--- src/rtl/pc_fetch_seq_pkg.sv ---
// Shared definitions for the instruction-fetch sequencer: state encoding,
// default reset vector and the sequential PC increment.
package pc_fetch_seq_pkg;

  typedef enum logic [1:0] {
    S_RESET = 2'd0,
    S_FETCH = 2'd1,
    S_VALID = 2'd2
  } state_t;

  localparam logic [31:0] RESET_PC_DEFAULT = 32'h0000_0000;
  localparam logic [31:0] PC_INC           = 32'd4;

endpackage

--- src/rtl/pc_fetch_seq_adder.sv ---
// Plain modulo adder used for the sequential PC increment.
module pc_fetch_seq_adder #(
  parameter int unsigned WIDTH = 32
) (
  input  logic [WIDTH-1:0] a,
  input  logic [WIDTH-1:0] b,
  output logic [WIDTH-1:0] sum
);

  assign sum = a + b;

endmodule

--- src/rtl/pc_fetch_seq.sv ---
// Instruction-fetch sequencer: issues one memory request per PC, holds the
// returned word for downstream, and follows branch redirects.
module pc_fetch_seq
  import pc_fetch_seq_pkg::*;
#(
  parameter logic [31:0] RESET_PC = RESET_PC_DEFAULT
) (
  input  logic        i_clk,
  input  logic        i_rst,
  input  logic        i_redirect,
  input  logic [31:0] i_nextpc,
  output logic        o_imem_req,
  output logic [31:0] o_imem_addr,
  input  logic        i_imem_ack,
  input  logic [31:0] i_imem_data,
  output logic        o_instr_valid,
  input  logic        i_instr_ready,
  output logic [31:0] o_instr,
  output logic [31:0] o_pc
);

  state_t      state, next_state;
  logic [31:0] pc, pc_plus4, target, instr, instr_pc, redirect_pc;
  logic        kill, fetch_ack, drop;

  assign redirect_pc = i_nextpc & ~32'h0000_0003;
  assign fetch_ack   = (state == S_FETCH) && i_imem_ack;
  // A fetch returning while a redirect is pending or arriving is stale.
  assign drop        = kill || i_redirect;

  pc_fetch_seq_adder #(.WIDTH(32)) u_inc (
    .a   (pc),
    .b   (PC_INC),
    .sum (pc_plus4)
  );

  always_ff @(posedge i_clk) begin
    if (i_rst) state <= S_RESET;
    else       state <= next_state;
  end

  always_comb begin
    next_state = state;
    case (state)
      S_RESET: next_state = S_FETCH;
      S_FETCH: if (fetch_ack && !drop) next_state = S_VALID;
      S_VALID: if (i_redirect || i_instr_ready) next_state = S_FETCH;
      default: next_state = S_RESET;
    endcase
  end

  always_comb begin
    o_imem_req    = (state == S_FETCH);
    o_instr_valid = (state == S_VALID);
  end

  always_ff @(posedge i_clk) begin
    if (i_rst) begin
      pc       <= RESET_PC;
      target   <= '0;
      kill     <= 1'b0;
      instr    <= '0;
      instr_pc <= '0;
    end else begin
      case (state)
        S_FETCH: begin
          if (fetch_ack) begin
            if (drop) begin
              pc   <= i_redirect ? redirect_pc : target;
              kill <= 1'b0;
            end else begin
              instr    <= i_imem_data;
              instr_pc <= pc;
            end
          end else if (i_redirect) begin
            // Address stays on the bus until ack; only remember where to go.
            kill   <= 1'b1;
            target <= redirect_pc;
          end
        end
        S_VALID: begin
          if (i_redirect)         pc <= redirect_pc;
          else if (i_instr_ready) pc <= pc_plus4;
        end
        default: ;
      endcase
    end
  end

  assign o_imem_addr = pc;
  assign o_instr     = instr;
  assign o_pc        = instr_pc;

endmodule

--- config.mk ---
export PLATFORM = asap7
export DESIGN_NAME = pc_fetch_seq
export DESIGN_NICKNAME = d
export VERILOG_FILES = /design/src/rtl/pc_fetch_seq_pkg.sv /design/src/rtl/pc_fetch_seq_adder.sv /design/src/rtl/pc_fetch_seq.sv
export SDC_FILE = /design/constraint.sdc
export NUM_CORES = 1
export LEC_CHECK = 0
export BUFFER_PORTS_ARGS = -buffer_cell BUFx2_ASAP7_75t_R
export CORE_MARGIN = 1.2
export CORE_UTILIZATION = 55
export CORNER = TC
export DETAILED_ROUTE_END_ITERATION = 12
export PLACE_DENSITY_LB_ADDON = 0.3
export SLEW_MARGIN = 20
export SYNTH_ARGS = -nofsm -noshare
export SYNTH_HDL_FRONTEND = slang
export SYNTH_SLANG_ARGS = --single-unit
--- constraint.sdc ---
# times in ps, capacitances in fF
create_clock -name i_clk -period 370 [get_ports i_clk]
set_clock_uncertainty 15 [all_clocks]
set_input_delay 37 -clock i_clk [delete_from_list [all_inputs] [get_ports i_clk]]
set_output_delay 37 -clock i_clk [all_outputs]
set_load 0.5 [all_outputs]
# After elaboration in Yosys (flattened, before gate mapping)
# Cells that the tools add are included.
dict set report word_totals {
  output_inout_bits 98
  wordCells 42
  register_bits 131
  inputBits 69
}
dict set report classes {
  mux 12
  eq_ne 8
  reduce_logical 13
  n_bitwise 2
  n_addsub 1
}
# cell n
set ops {}
lappend ops {{two-way mux 32 bit} 5}
lappend ops {{one-hot mux 32 bit (2 select lines)} 1}
lappend ops {{adder 32 x 3 -> 32 bit, second input constant} 1}
lappend ops {{!= test 2 x 1 -> 1 bit, second input constant} 5}
lappend ops {{one-hot mux 2 bit (3 select lines)} 1}
lappend ops {{AND reduction 3 bit} 2}
lappend ops {{two-way mux 2 bit} 2}
lappend ops {{AND reduction 2 bit} 2}
lappend ops {{AND reduction 4 bit} 1}
lappend ops {{nonzero test 2 bit} 2}
lappend ops {{two-way mux 1 bit} 3}
lappend ops {{!= test 3 x 2 -> 1 bit, second input constant} 1}
lappend ops {{== test 2 x 1 -> 1 bit, second input constant} 1}
lappend ops {{== test 2 bit, second input constant} 1}
lappend ops {{logical AND 1 bit} 2}
lappend ops {{zero test 2 bit} 1}
lappend ops {{logical OR 1 bit} 2}
lappend ops {{NOT 1 bit} 2}
lappend ops {{zero test 1 bit} 1}

# Longest topological paths before layout
# Gate-level depths: netlist (run 1).
dict set report logic_depth {
  ltp_word 5
  mapped_depth 8
  depth_no_buf 6
}

# Hierarchy
# From an unflattened synthesis (run 1), not the netlist that was laid out.
dict set report unflattened {
  hier_cells 1007
  area_unflattened_um2 124.134
}
# module seq_area_each_um2 area_each_um2 instances cells_per_inst
set modules_own_cells {}
lappend modules_own_cells {pc_fetch_seq 38.200 92.073 1 735}
lappend modules_own_cells {pc_fetch_seq_adder 0.000 32.061 1 272}

# Worst setup path after synthesis (run 1)
# Ideal clock, no wire load.
dict set report synth_path {
  kind {flip-flop to flip-flop}
  start {register pc[11], in the netlist o_imem_addr[11]}
  end {register pc[19], in the netlist o_imem_addr[19]}
  arrival_time_ps 280.4
  period_less_slack_ps 301.1
  path_slack_ps 68.9
  setup_time_ps 5.7
  path_buffers 1
  path_stages_with_launch 7
  path_cell_list {DFFHQNx1 > OR4x1 > OR3x1 > BUFx6f > OR5x1 > OA211x2 > OA21x2}
}
dict set report synth_between {
  elab_chain_cells 4
}
# item line
set synth_rtl {}
lappend synth_rtl {{start, declared} pc_fetch_seq.sv:23} ;# logic [31:0] pc, pc_plus4, target, instr, instr_pc, redirect_pc;
lappend synth_rtl {{start signal, assigned} pc_fetch_seq.sv:69} ;# pc <= i_redirect ? redirect_pc : target;
lappend synth_rtl {{start signal, assigned} pc_fetch_seq.sv:82} ;# if (i_redirect) pc <= redirect_pc;
lappend synth_rtl {{start signal, assigned} pc_fetch_seq.sv:83} ;# else if (i_instr_ready) pc <= pc_plus4;
lappend synth_rtl {{adder 32 x 3 -> 32 bit} pc_fetch_seq_adder.sv:10} ;# assign sum = a + b;
lappend synth_rtl {{two-way mux 32 bit} pc_fetch_seq.sv:83}
lappend synth_rtl {{two-way mux 32 bit} pc_fetch_seq.sv:82}
lappend synth_rtl {{one-hot mux 32 bit (2 select lines)} pc_fetch_seq.sv:65} ;# case (state)
# Every way passes these cells. The select of a mux whose other input is x is not followed.
# A chain may end at the register's enable or synchronous reset.

# Final worst setup path (run 1)
dict set report layout_path {
  start {register state[1]}
  end {output o_instr_valid}
}
dict set report layout_between {
  elab_chain_cells 1
}
# item line
set layout_rtl {}
lappend layout_rtl {{start, declared} pc_fetch_seq.sv:22} ;# state_t state, next_state;
lappend layout_rtl {{start signal, assigned} pc_fetch_seq.sv:39} ;# else state <= next_state;
lappend layout_rtl {{== test 2 bit} pc_fetch_seq.sv:54} ;# o_instr_valid = (state == S_VALID);
lappend layout_rtl {{end, declared} pc_fetch_seq.sv:16} ;# output logic o_instr_valid,
# Every way passes these cells.

==> results of run 1 <==
power groups by stage:
stage          sequential, mW  combinational (mW)  clock, mW
5_1_grt                 0.467               0.159      0.481
4_1_cts                 0.467               0.150      0.469
2_1_floorplan           0.477              0.0936          0
6_report                0.467               0.151      0.466
3_3_place_gp            0.479               0.131          0
3_5_place_dp            0.480               0.133          0
cell usage in the layout (no fill, tap or decap), types with 3 or more instances in the layout:
cell type,count
AND2x2,6
AND3x1,13
AND4x1,5
AND5x1,3
AO21x1,31
AO221x1,10
AO22x1,4
AO32x1,10
AOI211x1,6
AOI21x1,8
AOI221x1,4
AOI22x1,13
BUFx10,18
BUFx2,262
BUFx3,18
BUFx6f,6
DFFHQNx1,131
INVx1,111
INVx3,5
NAND2x1,80
NOR2x1,45
OA211x2,111
OA21x2,11
OAI21x1,6
OR2x2,39
OR3x1,21
OR4x1,17
OR5x1,6
repair_timing:
| item | in CTS | in global routing |
|---|---|---|
| setup endpoints to repair | 0 | 1 |
| hold buffers | 96 | 1 |
| endpoints found under the hold margin | 93 | 1 |
| gates resized for setup | 0 | 1 |
layout make-up:
cell class	instances	share of cell area
flip-flops and latches	131	0.3186
well taps	96	0.02335
multi-input cells	451	0.3902
repair buffers	285	0.1791
clock inverters	8	0.005837
inverters	113	0.04147
clock buffers	24	0.04135
synthesized netlist by cell type (all sizes together):
master  count
AND5        3
OR2        39
AND3       13
OA211     111
AO32       10
AND4        5
BUF        61
AO22        4
NAND2      80
AO221      10
AOI21       8
AOI211      6
INV       113
OA21       11
NOR2       45
DFFHQN    131
OR3        21
OAI21       6
NOR3        2
AOI22      13
AOI221      4
OR5         6
AO21       31
AND2        6
OR4        17
state kept, by name, summed over array words and instances (netlist names):
| name | count |
|---|---|
| o_pc | 32 |
| target | 32 |
| kill | 1 |
| o_imem_addr | 32 |
| state | 2 |
| o_instr | 32 |
worst min-delay path by stage:
stage	from	end	slack (ps)
2_1_floorplan	i_nextpc[13]	o_imem_addr[13]$_SDFFE_PP0P_	36
3_5_place_dp	o_imem_addr[0]$_SDFFE_PP0P_	o_imem_addr[0]$_SDFFE_PP0P_	43
4_1_cts	i_nextpc[16]	o_imem_addr[16]$_SDFFE_PP0P_	0.1
3_3_place_gp	o_imem_addr[0]$_SDFFE_PP0P_	o_imem_addr[0]$_SDFFE_PP0P_	42
6_report	i_nextpc[16]	o_imem_addr[16]$_SDFFE_PP0P_	3
5_1_grt	i_nextpc[16]	o_imem_addr[16]$_SDFFE_PP0P_	0.07
cells by family after synthesis:
family,synth area share
AOI/OAI and AO/OA,0.2676
buffers and inverters,0.1021
DFF,0.4036
and+or+nand+nor,0.2267
layer usage:
layer  wire length [um]  share of wire  vias up  GRT usage
M4                  285           0.13       92    0.02734
M6                    0              0        0          0
M1                    -              -     3094          -
M5                   76          0.034        0    0.03184
M3                 1022           0.46      614     0.2119
M7                    0              0        -          0
M2                  856           0.38     4276     0.2718
worst min-delay path: stages:
cell and delay, ps:
BUFx2 15, BUFx2 18, AO221x1 25, AO32x1 19
per-stage QoR:
stage	instance area [um2]	utilization	hold slack, ps
6_report	119.9	0.7079	2.756
4_1_cts	119.8	0.7074	0.1191
5_1_grt	119.9	0.7079	0.07259
3_3_place_gp	107.1	0.6327	41.83
2_1_floorplan	94.65	-	36.40
3_5_place_dp	107.1	0.6327	42.50
==> impl_metrics.csv, run 1 <==
group,metric,value,unit
run_status,status,"finished, final reports clean",
worst_setup_path,r2r-end,"o_pc[29]$_SDFFE_PP0P_",
logic_synthesis,ys_types,27,
worst_setup_path,crit_path_max_incr_delay,71,ps
global_route,grt_pass1_vias,7315,
global_route,grt_max_degree,97,
logic_synthesis,syn-mean-instance-area,0.1252,um2
logic_synthesis,ys_warn_count,1,
timing,fmax,2853,MHz
worst_setup_path,critPathLaunchType,"flip-flop",
clock_network,insertion_delay,83,ps
worst_setup_path,cp_cell_sequence,"INVx2 -> NAND2x1 -> BUFx6f -> INVx1 -> BUFx2",
flow_run,maxCapViolCount,0,
detailed_routing,antenna_left,0,
timing,hold_viol,0,
power_and_ir_drop,seqPwrFrac,0.431,
power_and_ir_drop,peakVddDrop,3216,uV
die,num_rows,48,
cells_and_area,drive_gt1_frac,0.4802,
timing,fin_crit_sh,0.9474,
timing,post-route-min-period,350.5,ps
worst_setup_path,r2r_start,"state[0]$_SDFFE_PP0P_",
worst_setup_path,path_buf_inv,4,
clock_network,cts_tree,"built",
logic_synthesis,synth_top_area_frac,0.4036,
detailed_routing,drc,0,
detailed_routing,drt-vias-per-instance,7.289,
detailed_routing,finalWirelength,2240,um
worst_setup_path,crit_arrival,299,ps
worst_setup_path,critical_path.max_fanout,26,
timing,setup_viol,0,
worst_setup_path,crit_type,"flip-flop to output port",
cells_and_area,layout.cells.non_filler,1108,
worst_hold_path,hp-class,"primary input to flip-flop",
worst_setup_path,critPathTopFamily,"buffers and inverters",
global_route,grt_overflow,0,
worst_setup_path,cp-end-kind,"output port",
die,fp.dieW,15.52,um
logic_synthesis,netlist_area,94.65,um2
clock_network,cts.sinks,131,
clock_network,cts_buffer_depth,2,
cells_and_area,nNetsFinal,1068,
power_and_ir_drop,p_int,820.1,uW
worst_setup_path,cp-startpoint,"state[1]$_SDFFE_PP0P_",
worst_setup_path,rr_worst_depth,6,
clock_network,root_buffer,"BUFx4",
clock_network,numCtsBuffers,17,
logic_synthesis,yosys-top-cells-area,"DFFHQNx1 40%, OA211x2 14%, NAND2x1 7.4%, INVx1 5.2%, BUFx2 4.2%",
timing,tns,0,ps
place,numPortBuffers,164,
die,io_pins,167,
worst_setup_path,worstSetupPathDepth,5,
logic_synthesis,syn_nets,825,
timing,slew_viol_final,0,
detailed_routing,first_iter_violations,202,
power_and_ir_drop,power,1.084,mW
worst_setup_path,setup.worst_path.end,"o_instr_valid",
place,pre_cts_ws,34.60,ps
place,dp_hpwl,1547,um
clock_network,h-tree-depth,4,
die,coreArea,169.4,um2
clock_network,cts.clk_slew.worst_paths,15,ps
die,dieHeight,15.52,um
cells_and_area,area_growth_syn_to_layout,26.66,%
power_and_ir_drop,p_per_area,9045,nW/um2
detailed_routing,vias,8076,
worst_setup_path,worst_path_max_delay_cell,"DFFHQNx1",
power_and_ir_drop,clkPwrFrac,0.430,
power_and_ir_drop,power.leakage,114.6,nW
power_and_ir_drop,swShare,0.2437,
detailed_routing,drt_first_pass_iters,4,
clock_network,postCtsSetupRepairBufs,0,
worst_setup_path,r2r_slack,29,ps
timing,worstMarginPinSlew,175.3,ps
power_and_ir_drop,p_switching,264.3,uW
cells_and_area,antenna_cells,0,
logic_synthesis,yosys.area.top_type,"DFFHQNx1",
power_and_ir_drop,p_comb_frac,0.140,
worst_hold_path,min_path_cells,4,
global_route,grt_pass1_wl,3556,um
die,initial_core_util,0.5589,
place,gp_congestion,0.5823,
timing,setup_ws,19.48,ps
logic_synthesis,synth_seq_area_share,0.4036,
detailed_routing,routedWlPerCell,2.022,um
global_route,grt_util_all_layers,0.1113,
timing,slew_headroom,0.4522,
timing,rsz0062_at_grt,"no",
worst_setup_path,required,318,ps
cells_and_area,multi_input_comb_area,46.79,um2
die,die-area,240.8,um2
cells_and_area,fillers,797,
cells_and_area,seqCellArea,38.20,um2
logic_synthesis,ys_seq_elements,131,
logic_synthesis,synth_cells,756,
place,dpl.cell_count,979,
No activity file was read; power rests on OpenSTA's default activity.
==> inputs of run 2 (changes only) <==
--- a/config.mk
+++ b/config.mk
@@ -7,7 +7,7 @@
 export LEC_CHECK = 0
 export BUFFER_PORTS_ARGS = -buffer_cell BUFx2_ASAP7_75t_R
 export CORE_MARGIN = 1.2
-export CORE_UTILIZATION = 55
+export CORE_UTILIZATION = 60
 export CORNER = TC
 export DETAILED_ROUTE_END_ITERATION = 12
 export PLACE_DENSITY_LB_ADDON = 0.3
==> constraint.sdc (replaced) <==
# times in ps, capacitances in fF
create_clock -name i_clk -period 420 [get_ports i_clk]
set_clock_uncertainty 15 [all_clocks]
set_input_delay 42 -clock i_clk [delete_from_list [all_inputs] [get_ports i_clk]]
set_output_delay 42 -clock i_clk [all_outputs]
set_load 0.5 [all_outputs]
==> impl_metrics.csv, run 2 (synthesis gave the netlist of run 1 again) <==
group,metric,value,unit
worst_setup_path,crit_arrival,434,ps
worst_setup_path,cp-end-kind,"flip-flop",
cells_and_area,seqCellArea,38.20,um2
timing,fmax,2672,MHz
detailed_routing,drc,0,
timing,hold_viol,0,
place,gp_congestion,0.5900,
timing,slew_viol_final,0,
clock_network,root_buffer,"BUFx4",
clock_network,postCtsSetupRepairBufs,0,
worst_setup_path,critical_path.max_fanout,11,
timing,post-route-min-period,374.2,ps
timing,setup_viol,0,
clock_network,numCtsBuffers,17,
die,io_pins,167,
timing,worstMarginPinSlew,174.8,ps
detailed_routing,drt_first_pass_iters,4,
worst_setup_path,crit_type,"flip-flop to flip-flop",
global_route,grt_pass1_vias,7205,
place,dp_hpwl,1490,um
global_route,grt_overflow,0,
detailed_routing,antenna_left,0,
detailed_routing,vias,8018,
clock_network,cts.clk_slew.worst_paths,14,ps
cells_and_area,fillers,702,
place,dpl-instance-area,105.9,um2
run_status,status,"finished, final reports clean",
cells_and_area,multi_input_comb_area,46.79,um2
timing,fin_crit_sh,0.8910,
cells_and_area,final_cell_mix,"263 x BUFx2, 131 x DFFHQNx1, 112 x INVx1",
die,fp.dieW,14.96,um
timing,slew_headroom,0.4539,
clock_network,insertion_delay,83,ps
clock_network,h-tree-depth,4,
cells_and_area,area_growth_syn_to_layout,24.09,%
clock_network,cts_buffer_depth,2,
worst_setup_path,required,480,ps
detailed_routing,dr_wl_m4,318,um
power_and_ir_drop,p_per_area,7589,nW/um2
place,numPortBuffers,164,
power_and_ir_drop,peakVddDrop,2426,uV
power_and_ir_drop,power.leakage,110.3,nW
global_route,grt_pass1_wl,3499,um
die,num_rows,45,
detailed_routing,routedWlPerCell,2.032,um
clock_network,hold_buffers,95,
flow_run,maxCapViolCount,0,
die,die-area,223.8,um2
global_route,grt_max_degree,97,
clock_network,cts.sinks,131,
cells_and_area,drive_gt1_frac,0.4709,
cells_and_area,nNetsFinal,1054,
clock_network,cts_tree,"built",
detailed_routing,drt-vias-per-instance,7.383,
cells_and_area,antenna_cells,0,
detailed_routing,m3_length,1033,um
worst_hold_path,hp-class,"primary input to flip-flop",
timing,tns,0,ps
die,coreArea,151.6,um2
cells_and_area,layout_commonest_cell,"BUFx2",
detailed_routing,wl_m2,789,um
worst_setup_path,critPathLaunchType,"flip-flop",
clock_network,cts_resized,0,
die,dieHeight,14.96,um
die,initial_core_util,0.6245,
detailed_routing,finalWirelength,2207,um
timing,hold_slack,5.380,ps
global_route,grt_util_all_layers,0.1169,
cells_and_area,final_cell_area,117.5,um2
timing,rsz0062_at_grt,"no",
detailed_routing,first_iter_violations,290,
power_and_ir_drop,power,891.4,uW
[run 2: changes by cell type in the layout (fill, tap and decap cells not counted)]
cell | before | now
INVx5 | 1 | 0
INVx6 | 2 | 0
INVx1 | 111 | 112
INVx3 | 5 | 3
BUFx4f | 2 | 5
BUFx3 | 18 | 7
BUFx2 | 262 | 263
BUFx24 | 2 | 0
INVx2 | 2 | 1
BUFx6f | 6 | 5
BUFx10 | 18 | 17
[run 2: critical path, cell delays in order (launching register included)]
cell and delay (ps):
DFFHQNx1 74, OR4x1 79, OR3x1 72, OR3x1 52, OA211x2 37, OR4x1 33
[run 2: through the flow]
stage                     setup WS [ps]  utilization  cells
after floorplan                   118.9            -    756
after global placement            60.05       0.6985    961
after detailed placement          58.97       0.6985    961
after CTS                         50.97       0.7750   1086
after global routing              36.05       0.7750   1086
final                             45.79       0.7750   1086
[run 2: report_power, final]
group,internal (mW),switching [mW]
logic,0.0694,0.0605
registers,0.399,0.0148
clock network,0.209,0.139
total,0.677,0.214
[run 2: worst paths after layout]
check,from,end,slack (ps),cells past startpoint
setup / recovery,o_imem_addr[2]$_SDFFE_PP0P_,o_imem_addr[30]$_SDFFE_PP0P_,46,5
hold reg to reg,o_imem_addr[0]$_SDFFE_PP0P_,o_imem_addr[0]$_SDFFE_PP0P_,42,1
setup reg to reg,o_imem_addr[2]$_SDFFE_PP0P_,o_imem_addr[30]$_SDFFE_PP0P_,46,5
hold / removal,i_nextpc[6],o_imem_addr[6]$_SDFFE_PP0P_,5,5
[run 2: per-layer routing]
metal,global-route usage,up-vias,part of all wire
M6,0,0,0
M3,0.2241,693,0.47
M5,0.03045,0,0.029
M1,-,3064,-
M2,0.2763,4168,0.36
M7,0,-,0
M4,0.03932,93,0.14
[run 2: area by class of cell]
cell class                      instances  area share
Timing Repair Buffer                  271      0.1722
Clock inverter                          3    0.001862
Multi-Input combinational cell        451      0.3983
Clock buffer                           27     0.03786
Inverter                              113     0.04220
Tap cell                               90     0.02234
Sequential cell                       131      0.3252
